===== config.mk =====
export PLATFORM = asap7
export DESIGN_NAME = csr_access_unit_flat
export DESIGN_NICKNAME = d
export VERILOG_FILES = /design/src/rtl/csr_pkg.sv /design/src/rtl/csr_access_unit_if.sv /design/src/rtl/csr_access_unit.sv /design/src/flat_wrapper.sv
export SDC_FILE = /design/constraint.sdc
export NUM_CORES = 1
export LEC_CHECK = 0
export BUFFER_PORTS_ARGS = -buffer_cell BUFx2_ASAP7_75t_R
export CORE_ASPECT_RATIO = 1.5
export CORE_UTILIZATION = 48
export CORNER = TC
export CTS_BUF_LIST = BUFx16f_ASAP7_75t_R
export DETAILED_ROUTE_END_ITERATION = 16
export GPL_ROUTABILITY_DRIVEN = 0
export PLACE_DENSITY = 0.85
export SYNTH_ARGS = -nofsm -noshare
export SYNTH_HDL_FRONTEND = slang
export SYNTH_SLANG_ARGS = --single-unit
export TNS_END_PERCENT = 30

===== constraint.sdc =====
# times in ps, capacitances in fF
create_clock -name clock -period 220 [get_ports clock]
set_input_delay 11 -clock clock [delete_from_list [all_inputs] [get_ports clock]]
set_output_delay 11 -clock clock [all_outputs]
set_load 5 [all_outputs]

===== src/rtl/csr_pkg.sv =====
// Shared types, CSR address map and write-data helper for the CSR access unit.
// Holds the Zicsr op encoding, the access FSM states and the RMW data function.
package csr_pkg;

  localparam int CSR_XLEN = 32;

  typedef enum logic [1:0] {
    CSR_RSVD = 2'b00,
    CSR_RW   = 2'b01,
    CSR_RS   = 2'b10,
    CSR_RC   = 2'b11
  } csr_op_e;

  typedef enum logic [1:0] {
    ST_IDLE  = 2'b00,
    ST_READ  = 2'b01,
    ST_WRITE = 2'b10,
    ST_RESP  = 2'b11
  } csr_state_e;

  localparam logic [11:0] CSR_MISA      = 12'h301;
  localparam logic [11:0] CSR_MVENDORID = 12'hF11;
  localparam logic [11:0] CSR_MARCHID   = 12'hF12;
  localparam logic [11:0] CSR_MCYCLE    = 12'hB00;
  localparam logic [11:0] CSR_MCYCLEH   = 12'hB80;
  localparam logic [11:0] CSR_MINSTRET  = 12'hB02;
  localparam logic [11:0] CSR_MINSTRETH = 12'hB82;

  function automatic logic [CSR_XLEN-1:0] csr_wdata_f(
    input csr_op_e             op,
    input logic [CSR_XLEN-1:0] old,
    input logic [CSR_XLEN-1:0] src
  );
    logic [CSR_XLEN-1:0] r;
    case (op)
      CSR_RW:  r = src;
      CSR_RS:  r = old | src;
      CSR_RC:  r = old & ~src;
      default: r = old;
    endcase
    return r;
  endfunction

endpackage


===== src/rtl/csr_access_unit_if.sv =====
// Bundle between execute, the CSR access unit and the CSR file.
// master: execute + CSR file side; slave: the access unit.
interface csr_access_unit_if #(
  parameter int XLEN = 32
) ();

  logic            req_valid;
  logic            req_ready;
  logic [1:0]      req_op;
  logic [11:0]     req_addr;
  logic [XLEN-1:0] req_src;
  logic            req_src_zero;

  logic            resp_valid;
  logic            resp_ready;
  logic [XLEN-1:0] resp_rdata;
  logic            resp_illegal;

  logic [11:0]     csr_addr;
  logic            csr_wen;
  logic [XLEN-1:0] csr_wdata;
  logic [XLEN-1:0] csr_rdata;

  modport master (
    output req_valid, req_op, req_addr,
    output req_src, req_src_zero,
    output resp_ready, csr_rdata,
    input  req_ready, resp_valid,
    input  resp_rdata, resp_illegal,
    input  csr_addr, csr_wen, csr_wdata
  );

  modport slave (
    input  req_valid, req_op, req_addr,
    input  req_src, req_src_zero,
    input  resp_ready, csr_rdata,
    output req_ready, resp_valid,
    output resp_rdata, resp_illegal,
    output csr_addr, csr_wen, csr_wdata
  );

endinterface


===== src/rtl/csr_access_unit.sv =====
// Zicsr initiator: reads a CSR, optionally writes back RMW data, returns old value.
// Ports: clock, reset (async active-low), bus (slave modport of csr_access_unit_if).
module csr_access_unit
  import csr_pkg::*;
#(
  parameter int XLEN     = CSR_XLEN,
  parameter bit RO_CHECK = 1'b1
) (
  input logic         clock,
  input logic         reset,
  csr_access_unit_if.slave bus
);

  csr_state_e      state_q, state_d;
  csr_op_e         op_q;
  logic [11:0]     addr_q;
  logic [XLEN-1:0] src_q;
  logic [XLEN-1:0] rdata_q;
  logic            wr_q;
  logic            illegal_q;

  csr_op_e op_in;
  logic    wr_in;
  logic    ill_in;
  logic    accept;

  assign op_in  = csr_op_e'(bus.req_op);
  assign wr_in  = (op_in == CSR_RW) ||
                  (op_in != CSR_RSVD && !bus.req_src_zero);
  assign ill_in = (op_in == CSR_RSVD) ||
                  (RO_CHECK && wr_in &&
                   bus.req_addr[11:10] == 2'b11);
  assign accept = (state_q == ST_IDLE) && bus.req_valid;

  always_ff @(posedge clock or negedge reset) begin
    if (!reset) state_q <= ST_IDLE;
    else        state_q <= state_d;
  end

  always_comb begin
    state_d = state_q;
    unique case (state_q)
      ST_IDLE:
        if (bus.req_valid)
          state_d = ill_in ? ST_RESP : ST_READ;
      ST_READ:
        state_d = wr_q ? ST_WRITE : ST_RESP;
      ST_WRITE:
        state_d = ST_RESP;
      ST_RESP:
        if (bus.resp_ready) state_d = ST_IDLE;
      default:
        state_d = ST_IDLE;
    endcase
  end

  always_ff @(posedge clock or negedge reset) begin
    if (!reset) begin
      op_q      <= CSR_RSVD;
      addr_q    <= '0;
      src_q     <= '0;
      rdata_q   <= '0;
      wr_q      <= 1'b0;
      illegal_q <= 1'b0;
    end else begin
      if (accept) begin
        op_q      <= op_in;
        addr_q    <= bus.req_addr;
        src_q     <= bus.req_src;
        wr_q      <= wr_in;
        illegal_q <= ill_in;
      end
      if (state_q == ST_READ) rdata_q <= bus.csr_rdata;
    end
  end

  // addr_q only moves on accept, so csr_addr naturally
  // keeps its last value while idle.
  always_comb begin
    bus.req_ready    = 1'b0;
    bus.resp_valid   = 1'b0;
    bus.resp_rdata   = '0;
    bus.resp_illegal = 1'b0;
    bus.csr_wen      = 1'b0;
    bus.csr_wdata    = '0;
    bus.csr_addr     = addr_q;
    unique case (1'b1)
      (state_q == ST_IDLE):
        bus.req_ready = 1'b1;
      (state_q == ST_WRITE): begin
        bus.csr_wen   = 1'b1;
        bus.csr_wdata = csr_wdata_f(op_q, rdata_q, src_q);
      end
      (state_q == ST_RESP): begin
        bus.resp_valid   = 1'b1;
        bus.resp_illegal = illegal_q;
        bus.resp_rdata   = illegal_q ? '0 : rdata_q;
      end
      default: ;
    endcase
  end

endmodule


===== src/flat_wrapper.sv =====
// flat-port wrapper written by rule: the top's interface ports become plain ports
module csr_access_unit_flat import csr_pkg::*;
#(
  parameter int XLEN     = CSR_XLEN,
  parameter bit RO_CHECK = 1'b1
)
  (clock, reset, bus_req_valid, bus_req_op, bus_req_addr, bus_req_src, bus_req_src_zero, bus_resp_ready, bus_csr_rdata, bus_req_ready, bus_resp_valid, bus_resp_rdata, bus_resp_illegal, bus_csr_addr, bus_csr_wen, bus_csr_wdata);
  csr_access_unit_if #(.XLEN(XLEN)) bus_i ();
  input logic clock;
  input logic reset;
  input wire logic [$bits(bus_i.req_valid)-1:0] bus_req_valid;
  input wire logic [$bits(bus_i.req_op)-1:0] bus_req_op;
  input wire logic [$bits(bus_i.req_addr)-1:0] bus_req_addr;
  input wire logic [$bits(bus_i.req_src)-1:0] bus_req_src;
  input wire logic [$bits(bus_i.req_src_zero)-1:0] bus_req_src_zero;
  input wire logic [$bits(bus_i.resp_ready)-1:0] bus_resp_ready;
  input wire logic [$bits(bus_i.csr_rdata)-1:0] bus_csr_rdata;
  output wire logic [$bits(bus_i.req_ready)-1:0] bus_req_ready;
  output wire logic [$bits(bus_i.resp_valid)-1:0] bus_resp_valid;
  output wire logic [$bits(bus_i.resp_rdata)-1:0] bus_resp_rdata;
  output wire logic [$bits(bus_i.resp_illegal)-1:0] bus_resp_illegal;
  output wire logic [$bits(bus_i.csr_addr)-1:0] bus_csr_addr;
  output wire logic [$bits(bus_i.csr_wen)-1:0] bus_csr_wen;
  output wire logic [$bits(bus_i.csr_wdata)-1:0] bus_csr_wdata;
  assign bus_i.req_valid = bus_req_valid;
  assign bus_i.req_op = bus_req_op;
  assign bus_i.req_addr = bus_req_addr;
  assign bus_i.req_src = bus_req_src;
  assign bus_i.req_src_zero = bus_req_src_zero;
  assign bus_i.resp_ready = bus_resp_ready;
  assign bus_i.csr_rdata = bus_csr_rdata;
  assign bus_req_ready = bus_i.req_ready;
  assign bus_resp_valid = bus_i.resp_valid;
  assign bus_resp_rdata = bus_i.resp_rdata;
  assign bus_resp_illegal = bus_i.resp_illegal;
  assign bus_csr_addr = bus_i.csr_addr;
  assign bus_csr_wen = bus_i.csr_wen;
  assign bus_csr_wdata = bus_i.csr_wdata;
  csr_access_unit #(.XLEN(XLEN), .RO_CHECK(RO_CHECK)) u_core (.clock(clock), .reset(reset), .bus(bus_i));
endmodule

==> summary.md, run 1 <==
| Metric | Value |
|---|---|
| Hold Crit Class | input pin to asynchronous set/reset pin |
| Drt first-iter violations | 128 |
| Clock tree from TritonCTS | built |
| Slew @ Worst Pin | 187.2 ps |
| Syn-to-layout area delta | 46.83% |
| Crit path launch type | flip-flop |
| Status | finished with violations |
| Yosys Warn Count | 1 |
| Yosys cell types | 28 |
| Reg2reg path depth | 5 |
| NetSw | 0.001698 W |
| Site Rows | 54 |
| Critical R2R Launch | u_core.state_q[0] |
| Final hold violations | 4 |
| Grt total ovfl | 0 |
| Synth Instances | 470 |
| Top post-synthesis cells by area | DFFASRHQNx1 (44%), NOR2x1 (13%), AO21x1 (6.4%) |
| Peak VDD IR | 0.01820 V |
| Clock Tree Root | BUFx16f |
| Worst Path Required | 209 ps |
| Pwr per Cell Area | 37860 nW/um^2 |
| Yosys top cell area share | 44.02% |
| Die width | 11.90 um |
| #FFs+latches synth | 82 |
| Failing checks | negative hold slack, negative setup slack |
| DP Area | 88.11 um^2 |
| Static leakage | 86.58 nW |
| Fin. max-slew vios | 0 |
| Leading area contributor after synthesis | DFFASRHQNx1 |
| Die area | 200.6 um^2 |
| H-tree levels | 3 |
| Final setup viols | 109 |
| Antenna Cells | 0 |
| Vias post-DR | 5815 |
| Hold WS | -6.226 ps |
| Synth async-reset ratio | 100.0% |
| Post-route insts no fill | 929 |
| Die Ht | 16.86 um |
| Setup_tns | -3019 ps |
| Routed WL | 1815 um |
| Post-route minimum period | 273.5 ps |
| Post-route cell area | 103.7 um^2 |
| Clk pwr share | 12.4% |
| Largest net degree at the start of global routing | 83 |
| Switch share | 43.27% |
| CTS Buffer Depth | 2 |
| Io pins | 163 |
| Clk_skew | 4.383 ps |
| CP Max Fanout | 5 |
| CP Class | flip-flop to output port |
| Latest clock arrival within the worst-skew pair | 48 ps |
| DR DRC count | 0 |
| Dpl cells | 815 |
| CTS Buf Count | 9 |
| Comb power frac | 60.8% |
| Max Cap Viol | 0 |
| Net count, final | 899 |
| Worst r2r dst | u_core.src_q[15] |
| Post-DR vias/cell | 6.259 |
| RSZ-0062 raised after global routing | true |
| R2R Setup Slk | -8 ps |
| M2 WL | 541 um |
| Vias in the first global route | 5832 |
| Initial Util | 49.28% |
| Count leader, synth | NOR2x1 |
| Share of cells above drive strength 1 | 49.57% |
| Peak Freq | 3657 MHz |
| GRT Overall Usage | 11.02% |
| Final WS setup | -53.47 ps |
| Sink Count | 82 |
| Worst setup EP type | output port |
| Drt wl/cell | 1.954 um |
| DPL Wire Length | 1247 um |
| Final worst-path cycle share | 124.3% |
| Crit path DAT | 262 ps |
| Sequential share of the synthesized area | 44.02% |
| Count of input and output buffers | 162 |
| M4 WL | 183 um |
| Clock slew at reported path FFs | 13 ps |
| Syn avg cell area | 0.1502 um^2 |
| Drt pass-1 iters | 4 |
| Dominant register cell in the synthesized netlist | DFFASRHQNx1 |
| First-pass GRT wire length | 2818 um |
| Antenna-violating nets left | 0 |
| Fin util | 72.35% |
| Core area | 143.3 um^2 |
| M3 wire len | 989 um |
| Int Power | 0.002227 W |
| Flop pwr share | 26.7% |
| Mapped Area | 70.61 um^2 |
| Slew margin rel. | 41.50% |
| Synth top cells by count | NOR2x1 (104), DFFASRHQNx1 (82), AO21x1 (52), AO21x2 (39), AOI21x1 (32) |
-- logic make-up after synthesis --
family | count (synthesis) | synth area share [%]
XOR/XNOR | 1 | 0.2271
AO/OA/AOI/OAI | 159 | 24.67
buffers and inverters | 62 | 8.569
AND/OR/NAND/NOR | 165 | 22.44
flip-flops | 82 | 44.02
other | 1 | 0.06195
-- critical path: stages (launching register included) --
cell,delay [ps]
DFFASRHQNx1,69
XNOR2x2,55
BUFx6f,29
OAI22x1,17
AND2x4,25
BUFx6f,18
-- final cells by class --
class                           count  area [um^2]
Tie cell                           82        3.587
Clock inverter                      7       0.5686
Multi-Input combinational cell    325        34.19
Inverter                           28        1.443
Timing Repair Buffer              288        26.77
Clock buffer                        9        2.887
Fill cell                         625        39.61
Sequential cell                    82        31.08
Tap cell                          108        3.149
-- cell usage in the layout (no fill, tap or decap) --
cell         netlist  routed
AND2x4            21      21
BUFx6f             9      48
NAND3x1            1       1
XNOR2x2            1       1
OA22x2             9       9
OA21x2             2       2
AO21x1            52      52
BUFx4f             3       2
BUFx2              9     180
AOI22x1            2       2
INVx5              0       5
INVx2              1       2
NOR2x2             1      10
BUFx3              6      51
AO21x2            39      39
OAI22x1           23      23
NAND2x2            1       3
INVx4              3       3
TIEHIx1            1      82
AND2x2             3       3
INVx1             24      24
BUFx10             0       1
NOR2x1           104      95
AND3x4             0       1
BUFx16f            0       9
INVx3              0       1
BUFx12f            7       5
DFFASRHQNx1       82      82
OR2x2             10      10
BUFx24             0       1
AND3x1            10       9
OR3x1              1       1
NAND2x1           13      11
AOI21x1           32      32
-- state kept, by name (all words and copies together), names as in the netlist --
name / flops
u_core.bus.csr_addr: 12
u_core.illegal_q: 1
u_core.op_q: 2
u_core.rdata_q: 32
u_core.src_q: 32
u_core.state_q: 2
u_core.wr_q: 1
-- routing by layer --
metal  track usage, %  part of all wire [%]
M3              24.92                    54
M7                  0                     0
M4              3.229                    10
M5              4.046                   5.6
M2              21.10                    30
M6                  0                     0
-- power groups by stage --
stage	clock (W)	sequential, W	combinational [W]
floorplan	0	0.00100	0.00169
global placement	0	0.00104	0.00198
detailed placement	0	0.00104	0.00201
CTS	0.000493	0.00104	0.00230
global route	0.000509	0.00106	0.00246
finish	0.000489	0.00105	0.00239
-- repair_timing --
| action | 4_1_cts | 5_1_grt |
|---|---|---|
| gates resized for setup | 127 | 46 |
| cloned | 4 | 1 |
| hold buffers | 84 | 0 |
| endpoints found under the hold margin | 101 | 0 |
| endpoints found under the setup margin | 77 | 145 |
| setup buffers | 6 | 3 |
| pin swaps | 4 | 5 |
-- worst max path at each step --
stage / end / slack [ps] / startpoint
floorplan: bus_csr_wdata[18] / 4 / u_core.op_q[0]
global placement: bus_csr_wdata[5] / -5 / u_core.op_q[1]
detailed placement: bus_csr_wdata[3] / -10 / u_core.op_q[1]
CTS: bus_csr_wdata[29] / -52 / u_core.op_q[1]
global route: bus_csr_wdata[29] / -59 / u_core.op_q[1]
finish: bus_csr_wdata[13] / -53 / u_core.op_q[1]
-- through the flow --
| stage | setup WS [ps] | hold slack, ps | total power [W] |
|---|---|---|---|
| global placement | -5.408 | 27.43 | 0.003019 |
| detailed placement | -10.32 | 28.09 | 0.003055 |
| global route | -59.26 | 1.386 | 0.004032 |
| finish | -53.47 | -6.226 | 0.003925 |
| floorplan | 4.163 | -10.16 | 0.002689 |
| CTS | -51.94 | 0.02649 | 0.003829 |
Power figures use the tool's default switching activity.
==> run 2: changes to the inputs <==
--- a/config.mk
+++ b/config.mk
@@ -6,7 +6,6 @@
 export NUM_CORES = 1
 export LEC_CHECK = 0
 export BUFFER_PORTS_ARGS = -buffer_cell BUFx2_ASAP7_75t_R
-export CORE_ASPECT_RATIO = 1.5
 export CORE_UTILIZATION = 48
 export CORNER = TC
 export CTS_BUF_LIST = BUFx16f_ASAP7_75t_R
==> summary.md, run 2 (synthesis gave the netlist of run 1 again) <==
| Metric | Value |
|---|---|
| Vias in the first global route | 5740 (was 5832) |
| Die Ht | 14.13 um (was 16.86 um) |
| Syn-to-layout area delta | 45.03% (was 46.83%) |
| Setup_tns | -4339 ps (was -3019 ps) |
| Die width | 14.13 um (was 11.90 um) |
| Final worst-path cycle share | 123.2% (was 124.3%) |
| Final setup viols | 146 (was 109) |
| Post-DR vias/cell | 6.345 (was 6.259) |
| Die area | 199.6 um^2 (was 200.6 um^2) |
| Final hold violations | 1 (was 4) |
| Net count, final | 889 (was 899) |
| Final WS setup | -51.12 ps (was -53.47 ps) |
| H-tree levels | 3 (unchanged) |
| CP Max Fanout | 9 (was 5) |
| Fin. max-slew vios | 0 (unchanged) |
| Peak VDD IR | 0.01129 V (was 0.01820 V) |
| First-pass GRT wire length | 2698 um (was 2818 um) |
| Core area | 143.7 um^2 (was 143.3 um^2) |
| Most common cell type on the critical path | BUFx3 (was BUFx6f) |
| Critical path buffers and inverters | 4 (was 2) |
| Most frequent cells in the layout | BUFx2 (176), NOR2x1 (85), DFFASRHQNx1 (82), TIEHIx1 (82), BUFx6f (53) (was BUFx2 (180), NOR2x1 (95), DFFASRHQNx1 (82), TIEHIx1 (82), AO21x1 (52)) |
| Slowest stage cell, crit path | DFFASRHQNx1 (unchanged) |
| DPL Wire Length | 1171 um (was 1247 um) |
| Share of cells above drive strength 1 | 50.18% (was 49.57%) |
| GRT Overall Usage | 10.60% (was 11.02%) |
| Slew margin rel. | 48.48% (was 41.50%) |
| DR DRC count | 0 (unchanged) |
| Failing checks | negative hold slack, negative setup slack (unchanged) |
| CTS Buf Count | 9 (unchanged) |
| Largest net degree at the start of global routing | 83 (unchanged) |
| Drt pass-1 iters | 4 (unchanged) |
| Post-place setup slack | -7.313 ps (was -10.32 ps) |
| Clk_skew | 4.015 ps (was 4.383 ps) |
| Post-route insts no fill | 899 (was 929) |
| Worst path cell trace | BUFx3, INVx4, BUFx6f, OR2x2, AO21x1, AOI21x1, BUFx3 (was XNOR2x2, BUFx6f, OAI22x1, AND2x4, BUFx6f) |
| Slew @ Worst Pin | 164.9 ps (was 187.2 ps) |
| Worst setup EP type | output port (unchanged) |
| Commonest non-fill, non-tap cell in the layout | BUFx2 (unchanged) |
| Area taken by multi-input logic gates | 34.77 um^2 (was 34.19 um^2) |
| Clock Tree Root | BUFx16f (unchanged) |
| CP Class | flip-flop to output port (unchanged) |
| Sink Count | 82 (unchanged) |
| Clock slew at reported path FFs | 12 ps (was 13 ps) |
| Max incr delay on CP | 65 ps (was 69 ps) |
| Drt first-iter violations | 133 (was 128) |
| Crit path DAT | 260 ps (was 262 ps) |
| Antenna-violating nets left | 0 (unchanged) |
| Site Rows | 44 (was 54) |
| Hold Crit Class | input pin to asynchronous set/reset pin (unchanged) |
| Static leakage | 85.51 nW (was 86.58 nW) |
| Dpl cells | 792 (was 815) |
| Peak Freq | 3688 MHz (was 3657 MHz) |
| Max Cap Viol | 0 (unchanged) |
| Drt wl/cell | 1.928 um (was 1.954 um) |
| Pwr per Cell Area | 37630 nW/um^2 (was 37860 nW/um^2) |
| Routed WL | 1733 um (was 1815 um) |
| Crit path launch type | flip-flop (unchanged) |
| Worst Path Required | 209 ps (about the same) |
| Sequential Area | 31.08 um^2 (unchanged) |
| CP top delay family | buffers and inverters (was flip-flops) |
| Status | finished with violations (unchanged) |
| RSZ-0062 raised after global routing | true (unchanged) |
| Critical R2R Launch | u_core.state_q[1] (was u_core.state_q[0]) |
| Io pins | 163 (unchanged) |
| Count of input and output buffers | 162 (unchanged) |
| Initial Util | 49.14% (was 49.28%) |
| Hold WS | -4.060 ps (was -6.226 ps) |
| Clock tree from TritonCTS | built (unchanged) |
| Post-route minimum period | 271.1 ps (was 273.5 ps) |
| Worst Setup SP | u_core.op_q[0] (was u_core.op_q[1]) |
| Vias post-DR | 5704 (was 5815) |
| Antenna Cells | 0 (unchanged) |
| Latest clock arrival within the worst-skew pair | 47 ps (was 48 ps) |
| CTS Buffer Depth | 2 (unchanged) |
| Fillers | 638 (was 625) |
| Grt total ovfl | 0 (unchanged) |
-- run 2: cell count changes in the layout (fill, tap and decap cells not counted), sizes merged --
cell / delta
BUF: -10
-- run 2: worst paths after layout --
check                                         endpoint  slack (ps)  cells after the start
worst min-delay path                u_core.rdata_q[26]          -4                      3
max in group asynchronous             u_core.src_q[31]         167                      3
worst max register to register        u_core.src_q[28]         -35                      6
worst max-delay path                 bus_csr_wdata[21]         -51                      7
min in group clock                  u_core.rdata_q[25]           2                      3
worst min register to register  u_core.bus.csr_addr[0]          79                      2
-- run 2: layout make-up --
type	instances	area share, %
Sequential cell	82	30.35
Clock inverter	7	0.5410
Multi-Input combinational cell	325	33.95
Clock buffer	9	2.819
Timing Repair Buffer	278	24.97
Tie cell	82	3.502
Inverter	28	1.353
Tap cell	88	2.506
-- run 2: routing by layer --
| layer | track usage, % | vias to the layer above | routed length, um | part of all wire [%] |
|---|---|---|---|---|
| M7 | 0 | - | 0 | 0 |
| M6 | 0 | 0 | 0 | 0 |
| M1 | - | 2145 | - | - |
| M2 | 21.37 | 3031 | 544 | 31 |
| M4 | 3.015 | 121 | 182 | 11 |
| M3 | 22.68 | 407 | 904 | 52 |
| M5 | 4.646 | 0 | 102 | 5.9 |
-- run 2: timing repair --
item	4_1_cts	5_1_grt
setup buffers	3	4
setup endpoints to repair	140	147
pin swaps	3	3
hold buffers	81	0
gates resized for setup	133	52
gates cloned	3	0
endpoints found under the hold margin	98	0
-- run 2: metrics by stage --
step / area (um^2) / total power [W] / util, %
global route: 102.4 / 0.003973 / 71.27
detailed placement: 87.09 / 0.003039 / 60.60
global placement: 87.09 / 0.003009 / 60.60
floorplan: 74.15 / 0.002689 / -
CTS: 100.3 / 0.003758 / 69.83
finish: 102.4 / 0.003854 / 71.27
-- run 2: power by group --
group	internal [W]	leakage [nW]	switching, W
registers	0.000761	14.1	0.000293
clock network	0.000294	5.22	0.000189
logic	0.00112	66.1	0.00120
total	0.00217	85.5	0.00168
-- run 2: worst register-to-register path: cells and delay by family, from the launching register on --
kind	cells	stage delay (ps)
buffers and inverters	3	84
flip-flops	1	76
AND/OR/NAND/NOR	2	55
AO/OA/AOI/OAI	1	19
